The PDK used here is IHP SG13G2 with a modified .lib file: the timing, capacitance and power values were changed, while the .lef, .gds and wire RC files are unchanged. All results below are for the modified .lib, and differ from what the original PDK gives.

File: src/rtl/arbiter_wrr_hs.sv
// arbiter_wrr_hs: fixed-priority, round-robin or weighted round-robin arbiter
// with req/rdy handshakes upstream and a registered gnt/rdy handshake downstream.
module arbiter_wrr_hs #(
   parameter int WIDTH_REQ    = 8,
   parameter int MODE         = 1,
   parameter int WIDTH_WEIGHT = 4
) (
   input  logic                              clk,
   input  logic                              reset_n,
   input  logic [WIDTH_REQ-1:0]              req_i,
   output logic [WIDTH_REQ-1:0]              req_rdy_o,
   input  logic [WIDTH_REQ*WIDTH_WEIGHT-1:0] weight_i,
   output logic [WIDTH_REQ-1:0]              gnt_o,
   input  logic                              gnt_rdy_i
);
   localparam int PW = $clog2(WIDTH_REQ);
   typedef logic [PW-1:0] idx_t;

   logic [WIDTH_REQ-1:0]    gnt_q, gnt_d, cand, win_oh;
   idx_t                    ptr_q, ptr_d, owner_q, owner_d, win, nxt;
   logic [WIDTH_WEIGHT-1:0] credit_q, credit_d, wt, ew;
   logic                    busy, hs, bubble, take;

   // Circular scan from s upward; the lowest offset from s wins.
   function automatic idx_t pick(input logic [WIDTH_REQ-1:0] c, input idx_t s);
      int j;
      pick = s;
      for (int k = WIDTH_REQ - 1; k >= 0; k--) begin
         j = (int'(s) + k) % WIDTH_REQ;
         if (c[j]) pick = idx_t'(j);
      end
   endfunction

   assign busy   = |gnt_q;
   assign hs     = busy & gnt_rdy_i;
   assign bubble = (MODE == 2) && (credit_q != '0);
   assign cand   = busy ? (req_i & ~gnt_q) : req_i;
   assign win    = pick(cand, (MODE == 0) ? idx_t'(0) : ptr_q);
   assign win_oh = WIDTH_REQ'(1) << win;
   assign take   = busy ? (hs && !bubble && (|cand)) : (|req_i);
   assign wt     = weight_i[win*WIDTH_WEIGHT +: WIDTH_WEIGHT];
   assign ew     = (MODE == 2 && wt != '0) ? wt : WIDTH_WEIGHT'(1);
   assign nxt    = (win == idx_t'(WIDTH_REQ - 1)) ? idx_t'(0) : win + idx_t'(1);

   // A continuing owner spends credit; any other winner reloads from its weight.
   always_comb begin
      gnt_d    = gnt_q;
      owner_d  = owner_q;
      credit_d = credit_q;
      ptr_d    = ptr_q;
      if (!busy || hs) gnt_d = take ? win_oh : '0;
      if (take) begin
         if (win == owner_q && credit_q != '0) begin
            credit_d = credit_q - WIDTH_WEIGHT'(1);
         end else begin
            owner_d  = win;
            credit_d = ew - WIDTH_WEIGHT'(1);
         end
         ptr_d = (MODE == 1) ? nxt : (MODE == 2) ? ((credit_d != '0) ? win : nxt) : idx_t'(0);
      end
   end

   always_ff @(posedge clk or negedge reset_n) begin
      if (!reset_n) begin
         gnt_q    <= '0;
         ptr_q    <= '0;
         owner_q  <= '0;
         credit_q <= '0;
      end else begin
         gnt_q    <= gnt_d;
         ptr_q    <= ptr_d;
         owner_q  <= owner_d;
         credit_q <= credit_d;
      end
   end

   assign gnt_o     = gnt_q;
   assign req_rdy_o = gnt_q & {WIDTH_REQ{gnt_rdy_i}};
endmodule

File: config.mk
export PLATFORM = ihp-sg13g2
export DESIGN_NAME = arbiter_wrr_hs
export DESIGN_NICKNAME = d
export VERILOG_FILES = /design/src/rtl/arbiter_wrr_hs.sv
export SDC_FILE = /design/constraint.sdc
export NUM_CORES = 1
export LEC_CHECK = 0
export BUFFER_PORTS_ARGS = -buffer_cell sg13g2_buf_2
export CAP_MARGIN = 20
export CORE_MARGIN = 20
export CORE_UTILIZATION = 53
export CTS_CLUSTER_DIAMETER = 40
export DETAILED_ROUTE_END_ITERATION = 10
export GPL_TIMING_DRIVEN = 0
export LIB_FILES = /design/modified/sg13g2_stdcell_typ_1p20V_25C.lib
export PLACE_DENSITY = 0.79
export SLEW_MARGIN = 10
export SYNTH_ARGS = -nofsm -noshare
export SYNTH_HDL_FRONTEND = slang
export SYNTH_SLANG_ARGS = --single-unit
export TNS_END_PERCENT = 1
File: constraint.sdc
create_clock -name clk -period 2.05 [get_ports clk]
set_input_delay 0.5125 -clock clk [delete_from_list [all_inputs] [get_ports clk]]
set_output_delay 0.5125 -clock clk [all_outputs]
set_load 0.01 [all_outputs]
File: ihp-sg13g2_excerpts/config.mk
# Some lines of ihp-sg13g2/config.mk
# The design's config.mk overrides what is set with ?=.
export DONT_USE_CELLS += \
sg13g2_lgcp_1 \
sg13g2_sighold \
sg13g2_slgcp_1 \
sg13g2_dfrbp_2
export MIN_ROUTING_LAYER    ?= Metal2
export MAX_ROUTING_LAYER    ?= Metal5
File: ihp-sg13g2_excerpts/tech.lef
# Some lines of ihp-sg13g2/lef/sg13g2_tech.lef
LAYER Metal2
  TYPE ROUTING ;
  DIRECTION VERTICAL ;
  PITCH 0.48 ;
  WIDTH 0.20 ;
END Metal2
LAYER Metal3
  TYPE ROUTING ;
  DIRECTION HORIZONTAL ;
  PITCH 0.42 ;
  WIDTH 0.20 ;
END Metal3
LAYER Metal4
  TYPE ROUTING ;
  DIRECTION VERTICAL ;
  PITCH 0.48 ;
  WIDTH 0.20 ;
END Metal4
LAYER Metal5
  TYPE ROUTING ;
  DIRECTION HORIZONTAL ;
  PITCH 0.42 ;
  WIDTH 0.20 ;
END Metal5
# Some lines of ihp-sg13g2/lef/sg13g2_stdcell.lef
SITE CoreSite
  CLASS CORE ;
  SIZE 0.48 BY 3.78 ;
END CoreSite
File: ihp-sg13g2_excerpts/setRC.tcl
# Some lines of ihp-sg13g2/setRC.tcl
# kohm/um and pF/um, for estimates until the routed wires are extracted.
set_layer_rc -layer Metal2 -resistance 2.53519E-03 -capacitance 1.69121E-04
set_layer_rc -layer Metal3 -resistance 1.54329E-03 -capacitance 1.82832E-04
set_layer_rc -layer Metal4 -resistance 6.31424E-04 -capacitance 1.66454E-04
set_layer_rc -layer Metal5 -resistance 6.84051E-04 -capacitance 8.57431E-05
set_wire_rc -signal -resistance 2.07259E-03 -capacitance 1.73072E-04
set_wire_rc -clock -resistance 2.48603E-03 -capacitance 1.44812E-04
File: ihp-sg13g2_excerpts/modified/cells.lib
/* modified .lib: these are not the original PDK's values */
/* An excerpt, not the whole library; the values are the modified ones that the flow read. It holds,
   for a selection of cell families, the type with the most instances after synthesis of the first
   run. Some cells of the worst setup path after synthesis of the first run are included. Delay
   tables are given for some arcs of that path, cut to the rows and columns near its slews and
   loads. Of an arc's conditions, only those that set its delay on the path are kept. The other
   tables are samples, cut to their first index points. Everything else is left out. */
/* /design/modified/sg13g2_stdcell_typ_1p20V_25C.lib (modified) */
library (sg13g2_stdcell_typ_1p20V_25C) {
  delay_model : table_lookup;
  capacitive_load_unit (1,pf);
  leakage_power_unit : "1pW";
  time_unit : "1ns";
  voltage_unit : "1V";
  nom_voltage : 1.2;
  power_lut_template (POWER_7x7ds1) {
    variable_1 : input_transition_time;
    variable_2 : total_output_net_capacitance;
  }
  lu_table_template (TIMING_DELAY_7x7ds1) {
    variable_1 : input_net_transition;
    variable_2 : total_output_net_capacitance;
  }
  power_lut_template (passive_POWER_7x1ds1) {
    variable_1 : input_transition_time;
  }
  cell (sg13g2_a21oi_1) {
    area : 9.072;
    cell_leakage_power : 127.069;
    pin (Y) {
      direction : "output";
      function : "!((A1*A2)+B1)";
      timing () {
        related_pin : "A1";
        timing_sense : negative_unate;
        timing_type : combinational;
        cell_rise (TIMING_DELAY_7x7ds1) {
          index_1 ("0.0186, 0.0966");
          index_2 ("0.001, 0.0234");
          values ( \
            "0.0347135, 0.13224", \
            "0.0537594, 0.15626" \
          );
        }
      }
    }
    pin (A1) {
      direction : "input";
      capacitance : 0.00304406;
    }
    pin (A2) {
      direction : "input";
      capacitance : 0.00307998;
    }
    pin (B1) {
      direction : "input";
      capacitance : 0.00290707;
    }
  }
  cell (sg13g2_and2_1) {
    area : 9.072;
    cell_leakage_power : 144.491;
    pin (X) {
      direction : "output";
      function : "(A*B)";
      timing () {
        related_pin : "A";
        timing_sense : positive_unate;
        timing_type : combinational;
        cell_rise (TIMING_DELAY_7x7ds1) {
          index_1 ("0.0186, 0.0966");
          index_2 ("0.001, 0.0234");
          values ( \
            "0.0636456, 0.129679", \
            "0.0945477, 0.161515" \
          );
        }
      }
    }
    pin (A) {
      direction : "input";
      capacitance : 0.00226288;
    }
    pin (B) {
      direction : "input";
      capacitance : 0.00225715;
    }
  }
  cell (sg13g2_buf_1) {
    area : 7.2576;
    cell_leakage_power : 84.9441;
    pin (X) {
      direction : "output";
      function : "A";
    }
    pin (A) {
      direction : "input";
      capacitance : 0.00224076;
    }
  }
  cell (sg13g2_buf_8) {
    area : 23.5872;
    pin (X) {
      direction : "output";
      function : "A";
      timing () {
        related_pin : "A";
        timing_sense : positive_unate;
        timing_type : combinational;
        cell_fall (TIMING_DELAY_7x7ds1) {
          index_1 ("0.0186, 0.0966");
          index_2 ("0.001, 0.1872");
          values ( \
            "0.0586279, 0.119583", \
            "0.0931841, 0.155264" \
          );
        }
      }
    }
    pin (A) {
      direction : "input";
      capacitance : 0.00848012;
    }
  }
  cell (sg13g2_dfrbpq_1) {
    area : 48.9888;
    cell_leakage_power : 515.621;
    pin (Q) {
      direction : "output";
      function : "IQ";
      timing () {
        related_pin : "CLK";
        timing_sense : non_unate;
        timing_type : rising_edge;
        cell_rise (TIMING_DELAY_7x7ds1) {
          index_1 ("0.0186, 0.0966, 0.174");
          index_2 ("0.001, 0.0234, 0.039");
          values ( \
            "0.0953503, 0.135149, 0.161572", \
            "0.118269, 0.158418, 0.184912", \
            "0.133927, 0.174003, 0.200489" \
          );
        }
      }
    }
    pin (CLK) {
      direction : "input";
      capacitance : 0.00182799;
      internal_power () {
        rise_power (passive_POWER_7x1ds1) {
          index_1 ("0.0186, 0.0966, 0.174");
          values ( \
            "0.0149132, 0.0143917, 0.0144273" \
          );
        }
      }
    }
    pin (D) {
      direction : "input";
      capacitance : 0.000936949;
    }
    pin (RESET_B) {
      direction : "input";
      capacitance : 0.0033572;
    }
    ff (IQ,IQN) {
      clear : "RESET_B'";
      clocked_on : "CLK";
      next_state : "D";
    }
  }
  cell (sg13g2_inv_1) {
    area : 5.4432;
    cell_leakage_power : 69.3035;
    pin (Y) {
      direction : "output";
      function : "!(A)";
      timing () {
        related_pin : "A";
        timing_sense : negative_unate;
        timing_type : combinational;
        cell_rise (TIMING_DELAY_7x7ds1) {
          index_1 ("0.0186, 0.0966");
          index_2 ("0.001, 0.0234");
          values ( \
            "0.0127501, 0.0526361", \
            "0.0246967, 0.078975" \
          );
        }
      }
    }
    pin (A) {
      direction : "input";
      capacitance : 0.00237998;
    }
  }
  cell (sg13g2_mux2_1) {
    area : 18.144;
    cell_leakage_power : 152.73;
    pin (X) {
      direction : "output";
      function : "(!S*A0)+(S*A1)";
      timing () {
        related_pin : "S";
        timing_sense : negative_unate;
        timing_type : combinational;
        when : "(A0 * !A1)";
        cell_fall (TIMING_DELAY_7x7ds1) {
          index_1 ("0.0186, 0.0966");
          index_2 ("0.001, 0.0234");
          values ( \
            "0.148309, 0.219012", \
            "0.184031, 0.254657" \
          );
        }
      }
    }
    pin (A0) {
      direction : "input";
      capacitance : 0.00219663;
    }
    pin (A1) {
      direction : "input";
      capacitance : 0.00227884;
    }
    pin (S) {
      direction : "input";
      capacitance : 0.00398974;
    }
  }
  cell (sg13g2_nand2b_1) {
    area : 9.072;
    cell_leakage_power : 87.4602;
    pin (Y) {
      direction : "output";
      function : "!(!A_N*B)";
      timing () {
        related_pin : "A_N";
        timing_sense : positive_unate;
        timing_type : combinational;
        cell_fall (TIMING_DELAY_7x7ds1) {
          index_1 ("0.0186, 0.0966, 0.174");
          index_2 ("0.001, 0.0234, 0.039");
          values ( \
            "0.0388432, 0.0983853, 0.138114", \
            "0.058812, 0.118722, 0.158546", \
            "0.0712008, 0.131295, 0.171121" \
          );
        }
      }
      internal_power () {
        related_pin : "B";
        rise_power (POWER_7x7ds1) {
          index_1 ("0.0186, 0.0966");
          index_2 ("0.001, 0.0234, 0.039");
          values ( \
            "0.00307599, 0.00330652, 0.00326708", \
            "0.00285817, 0.00310793, 0.0031443" \
          );
        }
      }
    }
    pin (A_N) {
      direction : "input";
      capacitance : 0.00208523;
    }
    pin (B) {
      direction : "input";
      capacitance : 0.00281359;
    }
  }
  cell (sg13g2_nor2_2) {
    area : 10.8864;
    pin (Y) {
      direction : "output";
      function : "!(A+B)";
      timing () {
        related_pin : "B";
        timing_sense : negative_unate;
        timing_type : combinational;
        cell_fall (TIMING_DELAY_7x7ds1) {
          index_1 ("0.0966, 0.174, 0.3294");
          index_2 ("0.001, 0.0234, 0.039");
          values ( \
            "0.0378606, 0.0853088, 0.107251", \
            "0.0476102, 0.110607, 0.138674", \
            "0.0593664, 0.147347, 0.184774" \
          );
        }
      }
    }
    pin (A) {
      direction : "input";
      capacitance : 0.00464266;
    }
    pin (B) {
      direction : "input";
      capacitance : 0.00448346;
    }
  }
  cell (sg13g2_nor4_1) {
    area : 10.8864;
    cell_leakage_power : 77.8142;
    pin (Y) {
      direction : "output";
      function : "!(A+B+C+D)";
    }
    pin (A) {
      direction : "input";
      capacitance : 0.0023894;
    }
    pin (B) {
      direction : "input";
      capacitance : 0.0024024;
    }
    pin (C) {
      direction : "input";
      capacitance : 0.00237786;
    }
    pin (D) {
      direction : "input";
      capacitance : 0.00226607;
    }
  }
  cell (sg13g2_o21ai_1) {
    area : 9.072;
    cell_leakage_power : 91.1808;
    pin (Y) {
      direction : "output";
      function : "!((A1+A2)*B1)";
      timing () {
        related_pin : "A2";
        timing_sense : negative_unate;
        timing_type : combinational;
        cell_rise (TIMING_DELAY_7x7ds1) {
          index_1 ("0.0186, 0.0966");
          index_2 ("0.001, 0.0234, 0.039");
          values ( \
            "0.0619928, 0.229346, 0.34316", \
            "0.0931712, 0.267112, 0.381299" \
          );
        }
      }
      internal_power () {
        related_pin : "B1";
        rise_power (POWER_7x7ds1) {
          index_1 ("0.0186, 0.0966, 0.174");
          index_2 ("0.001, 0.0234");
          values ( \
            "0.00207137, 0.00269951", \
            "0.00188378, 0.00241082", \
            "0.00206514, 0.0022339" \
          );
        }
      }
    }
    pin (A1) {
      direction : "input";
      capacitance : 0.00229265;
    }
    pin (A2) {
      direction : "input";
      capacitance : 0.00227161;
    }
    pin (B1) {
      direction : "input";
      capacitance : 0.00218255;
    }
  }
  cell (sg13g2_or2_1) {
    area : 9.072;
    cell_leakage_power : 73.5328;
    pin (X) {
      direction : "output";
      function : "(A+B)";
      timing () {
        related_pin : "A";
        timing_sense : positive_unate;
        timing_type : combinational;
        cell_rise (TIMING_DELAY_7x7ds1) {
          index_1 ("0.174, 0.3294, 0.6408");
          index_2 ("0.001, 0.0234, 0.039");
          values ( \
            "0.0751981, 0.118313, 0.146118", \
            "0.0974003, 0.141729, 0.169468", \
            "0.127192, 0.176398, 0.203783" \
          );
        }
      }
    }
    pin (A) {
      direction : "input";
      capacitance : 0.00241938;
    }
    pin (B) {
      direction : "input";
      capacitance : 0.00225118;
    }
  }
  cell (sg13g2_xnor2_1) {
    area : 14.5152;
    cell_leakage_power : 120.756;
    pin (Y) {
      direction : "output";
      function : "!(A^B)";
      timing () {
        related_pin : "B";
        timing_sense : non_unate;
        timing_type : combinational;
        cell_rise (TIMING_DELAY_7x7ds1) {
          index_1 ("0.0186, 0.0966");
          index_2 ("0.001, 0.0234");
          values ( \
            "0.0438402, 0.167595", \
            "0.0701584, 0.201087" \
          );
        }
      }
    }
    pin (A) {
      direction : "input";
      capacitance : 0.00556557;
    }
    pin (B) {
      direction : "input";
      capacitance : 0.00503743;
    }
  }
}
Results with the modified .lib:
The excerpt's cells in the synthesized netlist of the first run
{"lib_cell": "nand2b_1", "count": 19, "area_um2": 172.4}
{"lib_cell": "o21ai_1", "count": 17, "area_um2": 154.2}
{"lib_cell": "nor4_1", "count": 14, "area_um2": 152.4}
{"lib_cell": "dfrbpq_1", "count": 11, "area_um2": 538.9}
{"lib_cell": "a21oi_1", "count": 8, "area_um2": 72.6}
{"lib_cell": "and2_1", "count": 8, "area_um2": 72.6}
{"lib_cell": "mux2_1", "count": 7, "area_um2": 127.0}
{"lib_cell": "or2_1", "count": 6, "area_um2": 54.4}
{"lib_cell": "inv_1", "count": 6, "area_um2": 32.7}
{"lib_cell": "xnor2_1", "count": 5, "area_um2": 72.6}
{"lib_cell": "buf_1", "count": 5, "area_um2": 36.3}
{"lib_cell": "buf_8", "count": 2, "area_um2": 47.2}
{"lib_cell": "nor2_2", "count": 1, "area_um2": 10.9}
{"lib_cell": "types not in the excerpt (18)", "count": 85, "area_um2": 1135.6}
{"lib_cell": "total", "count": 194, "area_um2": 2679.6}

Cell delays on the worst setup path before layout of the first run
Ideal clock, no wire load.
{"block": "synth_path_start", "kind": "input port to flip-flop", "input_arrival_ns": 0.5125}
{"lib_cell": "nor2b_2", "arc": "B_N->Y", "edge_in_out": "fall->fall", "input_slew_ns": 0.0000, "load_pF": 0.0201, "arc_delay_ns": 0.0844}
{"lib_cell": "mux2_2", "arc": "A0->X", "edge_in_out": "fall->fall", "input_slew_ns": 0.0472, "load_pF": 0.0083, "arc_delay_ns": 0.1537}
{"lib_cell": "buf_8", "arc": "A->X", "edge_in_out": "fall->fall", "input_slew_ns": 0.0480, "load_pF": 0.0253, "arc_delay_ns": 0.0797}
{"lib_cell": "mux4_1", "arc": "A3->X", "edge_in_out": "fall->fall", "input_slew_ns": 0.0242, "load_pF": 0.0046, "arc_delay_ns": 0.2001}
{"lib_cell": "nand2b_1", "arc": "A_N->Y", "edge_in_out": "fall->fall", "input_slew_ns": 0.0482, "load_pF": 0.0021, "arc_delay_ns": 0.0495}
{"lib_cell": "o21ai_1", "arc": "A2->Y", "edge_in_out": "fall->rise", "input_slew_ns": 0.0197, "load_pF": 0.0070, "arc_delay_ns": 0.1071}
{"lib_cell": "nor2_2", "arc": "B->Y", "edge_in_out": "rise->fall", "input_slew_ns": 0.1128, "load_pF": 0.0050, "arc_delay_ns": 0.0490}
{"lib_cell": "xnor2_1", "arc": "B->Y", "edge_in_out": "fall->rise", "input_slew_ns": 0.0365, "load_pF": 0.0217, "arc_delay_ns": 0.1657}
{"lib_cell": "or2_1", "arc": "A->X", "edge_in_out": "rise->rise", "input_slew_ns": 0.1924, "load_pF": 0.0088, "arc_delay_ns": 0.0928}
{"lib_cell": "mux2_1", "arc": "S->X", "edge_in_out": "rise->fall", "input_slew_ns": 0.0325, "load_pF": 0.0009, "arc_delay_ns": 0.1545}
{"block": "synth_path_end", "t_arrival_ns": 1.6491, "required_time_ns": 1.9757, "path_slack_ns": 0.3266}

Results with the modified .lib:
==> results of run 1 <==
[report_power, final]
| part | total (W) | switching, W | internal, W |
|---|---|---|---|
| registers | 0.000632 | 0.0000631 | 0.000569 |
| logic | 0.00210 | 0.000849 | 0.00125 |
| clock network | 0.000101 | 0.0000390 | 0.0000620 |
| total | 0.00284 | 0.000951 | 0.00188 |
[cell families (layout without fill, tap and decap cells)]
group,after synthesis,count (layout)
simple gates,102,102
flops,11,11
buf+inv,19,66
compound gates,39,39
mux,18,18
xor+xnor,5,5
[layer usage]
metal | share of wire [%] | vias to the layer above | track usage [%] | routed length (um)
Metal5 | 0 | - | 0 | 0
Metal4 | 6.5 | 0 | 0 | 401
Metal3 | 41 | 84 | 9.64 | 2490
Metal2 | 53 | 776 | 19.8 | 3240
Metal1 | - | 813 | - | -
[cell usage in the layout, fill, tap and decap left out, drive strengths merged]
cell type,synthesis,layout
nand3b,3,3
a22oi,6,6
nor3,11,11
nand2,13,13
inv,6,6
nor4,15,15
or2,6,6
xnor2,5,5
dfrbpq,11,11
and3,2,2
a21oi,8,8
nor2,10,10
and2,8,8
nand3,2,2
mux2,12,12
mux4,6,6
nor2b,13,13
a221oi,6,6
o21ai,17,17
a21o,2,2
buf,13,60
nand2b,19,19
[registers in the layout, indices dropped and copies added (netlist names)]
| name | count |
|---|---|
| ptr_q | 3 |
| gnt_o | 8 |
[stage by stage]
stage | setup TNS (ps) | setup slack (ps) | instances | util [%]
floorplan | 0 | 327 | 194 | -
CTS | 0 | 26.3 | 238 | 63.9
finish | 0 | 65.4 | 241 | 64.4
global placement | 0 | 9.80 | 220 | 60.7
detailed placement | -306 | -133 | 234 | 62.8
global route | -8.32 | -4.25 | 241 | 64.4
[timing repair]
item | 4_1_cts | 5_1_grt
setup endpoints to repair | 0 | 2
gates resized for setup | 0 | 0
setup buffers | 0 | 3
[worst max-delay path by stage]
stage / startpoint / to / depth (start not counted)
after global placement: req_i[0] / ptr_q[2] / 11
after global routing: req_i[0] / gnt_o[5] / 13
after detailed placement: req_i[0] / ptr_q[2] / 12
after floorplan: req_i[0] / ptr_q[2] / 10
final: req_i[0] / ptr_q[2] / 12
after CTS: req_i[0] / ptr_q[2] / 12
[final cells by class]
class | instances | area, um^2 | area share, %
timing repair buffer | 43 | 359 | 11.6
clock buffer | 4 | 50.8 | 1.64
inverter | 6 | 32.7 | 1.06
sequential | 11 | 539 | 17.4
buffer | 13 | 196 | 6.34
multi-input combinational | 164 | 1910 | 61.9
[tightest hold or removal path, cell delays in order (launching register included)]
cell,delay (ps)
dfrbpq_1,140
nand2b_1,30
o21ai_1,30
==> flow_summary.toml, run 1 <==
[clock_network]
cts_buffer_depth = 2
tritoncts = "built"
cts_made_buffers = 3
cts_sinks = 11
htree_levels = 1
cts_hold_buf = 0
cts-root-buf = "buf_4"
clk_latency_ps = 150
clkTransAtPathRegs_ps = 30

[power]
p_total_w = 0.00284
p_per_area_mw_per_mm2 = 918
power_leakage_nw = 81.1
ir_drop_mv = 9.04

[synthesis]
ys_ff_latch = 11
syn_area_per_cell_um2 = 13.8
synth-simple-area-share_pct = 36.6
syn_area_mm2 = 0.00268
synth_comb_area_leader = "simple AND/OR/NAND/NOR gates"
synth_fp_nets = 237
netlist_instances = 194
synth_compound_area_share_pct = 15.1
synth_top_area_share_pct = 20.1
synth.most_common_cell = "nand2b_1"
synth_cell_types = 31
synth_warnings = 1
ys_seq_area_share_pct = 20.1
synth_area_leaders = "dfrbpq_1 (20%), mux4_1 (8.5%), nand2b_1 (6.4%)"
yosysTopAreaCell = "dfrbpq_1"
synth_mux_area_share_pct = 17.0
synth_common_cells = "nand2b_1 (19), o21ai_1 (17), nor4_1 (14), nand2_1 (13), dfrbpq_1 (11)"
synthFlopType = "dfrbpq_1"
synth_xor_area_share_pct = 2.71

[floorplan]
initial_utilization_pct = 55.8
fp.dieW_um = 111
coreArea_mm2 = 0.00480
tap_cells = 0
die_area_mm2 = 0.0123
fp-row-count = 18
die_h_um = 111
pin_count = 59

[detailed_routing]
avgViaCountPerCell = 6.94
wire_per_inst_um = 25.4
drt-initial-drc-count = 131
drtAntennaViolNets = 0
routed_wl_um = 6130
remaining_drc_errors = 0
num_vias = 1673
drt_pass1_iterations = 4

[final_layout]
antenna-diode-count = 0
fillCellCount = 271
syn_to_final_growth_pct = 15.3
final_area_mm2 = 0.00309
num-nets-final = 285
layout-drive-gt1-share_pct = 22.0

[global_routing]
grt_pass1_vias = 1556
grt_pass1_wl_um = 9950
grt_max_degree = 9
overflow = 0
antenna_found_initial = 0
track_usage_pct = 7.01

[setup_path]
reg2reg_to = "ptr_q[2]"
max_stage_delay_ps = 190
worstSetupPathType = "input pin to flop"
crit_arrival_ps = 2070
crit_fanout = 8
end_kind = "flop"
rr_startpoint = "ptr_q[0]"
crit_chain = "buf_2, nor2b_2, mux2_2, buf_8, buf_1, nor3_2, nor4_2, o21ai_1, nor2_2, xnor2_1, or2_1, mux2_1"
rr_worst_depth = 11
required_ps = 2130
ff2ff_setup_slack_ps = 360
crit_family = "simple AND/OR/NAND/NOR gates"
cp_slowest_cell = "nor2b_2"
startpoint_type = "input pin"
cp_num_buf_inv = 3

[status]
status = "completed"

[placement]
gp_congestion = 0.560
dp_hpwl_um = 5020
dpl_cell_area_mm2 = 0.00302
io_buffers = 26

[sta]
relSlewSlack_pct = 91.4
fin_skew_ps = 0.777
drv_fanout = 0
drv_slew = 0
fmax_mhz = 504
finalHoldViolations = 0
timing.hold.ws_ps = 216
min_period_ps = 1980
setup-violations-final = 0
tightest_slew_ps = 215
period_share_pct = 96.8

[min_path]
min_to = "gnt_o[6]"
min_path_type = "flop to flop"
holdPathStages = 2
hp-start = "gnt_o[6]"

[flow_run]
drv_cap = 0
Note: power is estimated with default switching activity, not from simulation.
==> inputs of run 2 (changes only) <==
SKIP_CTS_REPAIR_TIMING = 1   (was not set)
clock period = 2.19 ns   (was 2.05 ns; I/O delays follow)
Results with the modified .lib:
==> flow_summary.toml, run 2 (synthesized netlist as in run 1, its figures left out) <==
[status]
status = "completed"

[final_layout]
antenna-diode-count = 0
layout-drive-gt1-share_pct = 22.3
largest_reg_flops = 8
num-nets-final = 282
layout_commonest_cell = "buf_2"
final_cell_mix = "buf_2 (27), buf_1 (20), nand2b_1 (19)"
final_util_pct = 63.9
syn_to_final_growth_pct = 14.5

[detailed_routing]
num_vias = 1657
avgViaCountPerCell = 6.96
routed-wl-metal3_um = 2470
drt_pass1_iterations = 4
drtAntennaViolNets = 0
remaining_drc_errors = 0
wl_metal2_um = 3190
wire_per_inst_um = 25.4
drt-initial-drc-count = 142
routed_wl_um = 6060
wl_metal4_um = 397

[sta]
tightest_slew_ps = 255
period_share_pct = 94.2
tns_ps = 0
setup_slack_ps = 127
relSlewSlack_pct = 89.8
drv_slew = 0
setup-violations-final = 0
fin_skew_ps = 1.56
grt_setup_unrepaired = "no"
finalHoldViolations = 0
fmax_mhz = 485
min_period_ps = 2060
drv_fanout = 0

[power]
p_per_area_mw_per_mm2 = 847
switchingPower_w = 0.000867
sw_frac_of_total_pct = 33.4
comb_power_share_pct = 73.6
p_seq_share_pct = 22.8
ir_drop_mv = 7.76
intPower_w = 0.00173
clockPowerShare_pct = 3.6
power_leakage_nw = 82.0

[clock_network]
clk_latency_ps = 150
cts_sinks = 11
cts-root-buf = "buf_4"
clkTransAtPathRegs_ps = 30
tritoncts = "built"
cts_buffer_depth = 2
cts_made_buffers = 3
htree_levels = 1

[setup_path]
worstSetupPathType = "input pin to flop"
crit_fanout = 8
crit_family = "simple AND/OR/NAND/NOR gates"
cp_num_buf_inv = 3
cp_slowest_cell = "xnor2_1"
crit_arrival_ps = 2150
end_kind = "flop"
max_stage_delay_ps = 220
required_ps = 2270
startpoint_type = "input pin"
crit_chain = "buf_2, nor2b_2, mux2_2, buf_8, buf_1, nor3_2, nor4_2, o21ai_1, nor2_2, xnor2_1, or2_1, mux2_1"

[floorplan]
pin_count = 59
initial_utilization_pct = 55.8
fp-row-count = 18
die_h_um = 111
fp.dieW_um = 111
tap_cells = 0
die_area_mm2 = 0.0123
coreArea_mm2 = 0.00480

[global_routing]
overflow = 0
grt_util_metal2_pct = 19.8
grtUsagemetal4_pct = 0
grt_pass1_vias = 1556
grt_busiest_layer = "Metal2"
antenna_found_initial = 0
track_usage_pct = 7.01
grt_pass1_wl_um = 9950
metal3_usage_pct = 9.64
grt_max_degree = 9

[flow_run]
drv_cap = 0

[min_path]
min_path_type = "flop to flop"

[placement]
place_ws_ps = -28.1
io_buffers = 26
dp_hpwl_um = 5020
gp_congestion = 0.560
run 2: worst reg2reg max path: cells and delay by family (launching register included):
kind | cells | stage delay, ps
buffers and inverters | 2 | 230
AOI/OAI and AO/OA | 1 | 160
DFF | 1 | 140
and+or+nand+nor | 5 | 580
xor gates and xnor gates | 1 | 220
muxes | 2 | 310
run 2: power by group through the flow:
| stage | clock network [W] | logic (W) | registers [W] |
|---|---|---|---|
| 2_1_floorplan | 0 | 0.00154 | 0.000583 |
| 3_3_place_gp | 0 | 0.00182 | 0.000594 |
| 3_5_place_dp | 0 | 0.00189 | 0.000595 |
| 4_1_cts | 0.0000960 | 0.00190 | 0.000591 |
| 5_1_grt | 0.000105 | 0.00206 | 0.000600 |
| 6_report | 0.0000938 | 0.00191 | 0.000592 |
run 2: path summary, 6_finish.rpt:
path | slack [ps] | cells after the start | to | startpoint
hold reg to reg | 210 | 2 | gnt_o[6] | gnt_o[6]
min in group asynchronous | 530 | 1 | gnt_o[7] | reset_n
setup / recovery | 130 | 12 | ptr_q[2] | req_i[0]
setup reg to reg | 490 | 11 | ptr_q[2] | gnt_o[2]
hold / removal | 210 | 2 | gnt_o[6] | gnt_o[6]
max in group asynchronous | 1460 | 2 | gnt_o[1] | reset_n
run 2: final cells by class:
type,count,area (um^2)
Buffer,13,196
Clock buffer,4,50.8
Fill cell,271,1730
Inverter,6,32.7
Multi-Input combinational cell,164,1910
Sequential cell,11,539
Timing Repair Buffer,40,337
run 2: layer usage:
layer,share of wire [%],vias up
Metal4,6.6,2
Metal1,-,808
Metal2,53,763
Metal5,0,-
Metal3,41,84
run 2: metrics by stage:
stage	std cells	total power, W	cell area (um^2)	hold slack [ps]
after floorplan	194	0.00212	2680	198
after global placement	220	0.00242	2920	207
after detailed placement	234	0.00249	3020	206
after CTS	238	0.00259	3070	213
after global routing	238	0.00277	3070	237
final	238	0.00260	3070	213
==> inputs of run 3 (changes only) <==
CORE_UTILIZATION = 57   (was 53)
PLACE_DENSITY = 0.85   (was 0.79)
clock period = 2.55 ns   (was 2.19 ns; I/O delays follow)
Results with the modified .lib:
==> flow_summary.toml, run 3 (synthesized netlist as in run 1, its figures left out) <==
[status]
status = "completed"

[final_layout]
syn_to_final_growth_pct = 13.9
largest_reg_flops = 8
final_area_mm2 = 0.00305
fin_cells = 238
layout_commonest_cell = "buf_2"
num-nets-final = 282
fillCellCount = 222
final_cell_mix = "buf_2 (30), buf_1 (20), nand2b_1 (19)"
antenna-diode-count = 0
multi_input_area_mm2 = 0.00191
seq_area_um2 = 539
final_util_pct = 69.7
layout-drive-gt1-share_pct = 22.3

[setup_path]
reg2reg_to = "ptr_q[2]"
rr_worst_depth = 11
crit_chain = "buf_2, nor2b_2, mux2_2, buf_8, buf_1, nor3_2, nor4_2, o21ai_1, nor2_2, xnor2_1, or2_1, mux2_1"
rr_startpoint = "ptr_q[0]"
ff2ff_setup_slack_ps = 840
max_stage_delay_ps = 240
cp_slowest_cell = "xnor2_1"
required_ps = 2630
crit_start = "req_i[0]"
worstSetupPathType = "input pin to flop"
crit_arrival_ps = 2240
crit_fanout = 8
end_kind = "flop"
startpoint_type = "input pin"

[clock_network]
cts-root-buf = "buf_2"
clk_latency_ps = 150
clkTransAtPathRegs_ps = 60
htree_levels = 1
cts_made_buffers = 3
cts_buffer_depth = 2
tritoncts = "built"
cts_sinks = 11

[detailed_routing]
drt_pass1_iterations = 4
drtAntennaViolNets = 0
remaining_drc_errors = 0
routed_wl_um = 6730
drt-initial-drc-count = 169
wire_per_inst_um = 28.3
avgViaCountPerCell = 7.16
num_vias = 1704

[floorplan]
die_h_um = 109
initial_utilization_pct = 61.2
tap_cells = 0
die_area_mm2 = 0.0118
fp.dieW_um = 109
coreArea_mm2 = 0.00438
pin_count = 59
fp-row-count = 17

[global_routing]
overflow = 0
antenna_found_initial = 0
grt_max_degree = 9
grt_pass1_wl_um = 11100
grt_pass1_vias = 1717
track_usage_pct = 8.01

[flow_run]
drv_cap = 0

[min_path]
min_path_type = "flop to flop"
holdPathStages = 2
hp-start = "gnt_o[2]"
min_to = "gnt_o[2]"

[placement]
dp_hpwl_um = 5520
io_buffers = 26
gp_congestion = 0.552
dp.cells = 234
dpl_cell_area_mm2 = 0.00302

[sta]
drv_fanout = 0
tns_ps = 0
relSlewSlack_pct = 89.0
setup-violations-final = 0
min_period_ps = 2160
period_share_pct = 84.5
drv_slew = 0
finalHoldViolations = 0
fin_skew_ps = 11.3
tightest_slew_ps = 277
fmax_mhz = 464
grt_setup_unrepaired = "no"

[power]
power_leakage_nw = 69.0
p_per_area_mw_per_mm2 = 735
ir_drop_mv = 6.77
## run 3: cell types whose count changed in the layout (fill, tap and decap cells not counted)
cell	delta
buf_2	+3
buf_4	-3
## run 3: worst max-delay path by stage
stage,endpoint,slack (ps),depth (start not counted)
floorplan,ptr_q[2],700,10
global placement,ptr_q[2],480,11
detailed placement,ptr_q[2],270,12
CTS,ptr_q[2],420,12
global route,ptr_q[2],240,12
finish,ptr_q[2],390,12
## run 3: report_power, final
part	switching [W]	internal (W)
clock	0.0000298	0.0000291
sequential	0.0000498	0.000456
combinational	0.000699	0.000980
total	0.000779	0.00146
## run 3: layout make-up
cell class | count | share of cell area [%]
buffer | 13 | 6.42
timing repair buffer | 40 | 11.1
multi-input combinational | 164 | 62.7
inverter | 6 | 1.07
sequential | 11 | 17.7
clock buffer | 4 | 1.13
## run 3: worst max-delay path: cells and delay by family
family	cells	cell delay, ps
AO/OA/AOI/OAI	1	140
XOR/XNOR	1	240
AND/OR/NAND/NOR	5	630
buffers and inverters	3	250
multiplexers	2	340
## run 3: metal layers
metal	up-vias	wire [um]	track usage (%)
Metal2	757	3230	20.8
Metal4	4	649	0.850
Metal1	806	-	-
Metal5	-	24	0
Metal3	137	2830	11.7
## run 3: per-stage QoR
step	worst slack, ps	total power, W	hold WS, ps
2_1_floorplan	702	0.00182	198
4_1_cts	420	0.00221	207
3_3_place_gp	481	0.00204	197
3_5_place_dp	270	0.00215	199
6_report	395	0.00224	207
5_1_grt	239	0.00238	223
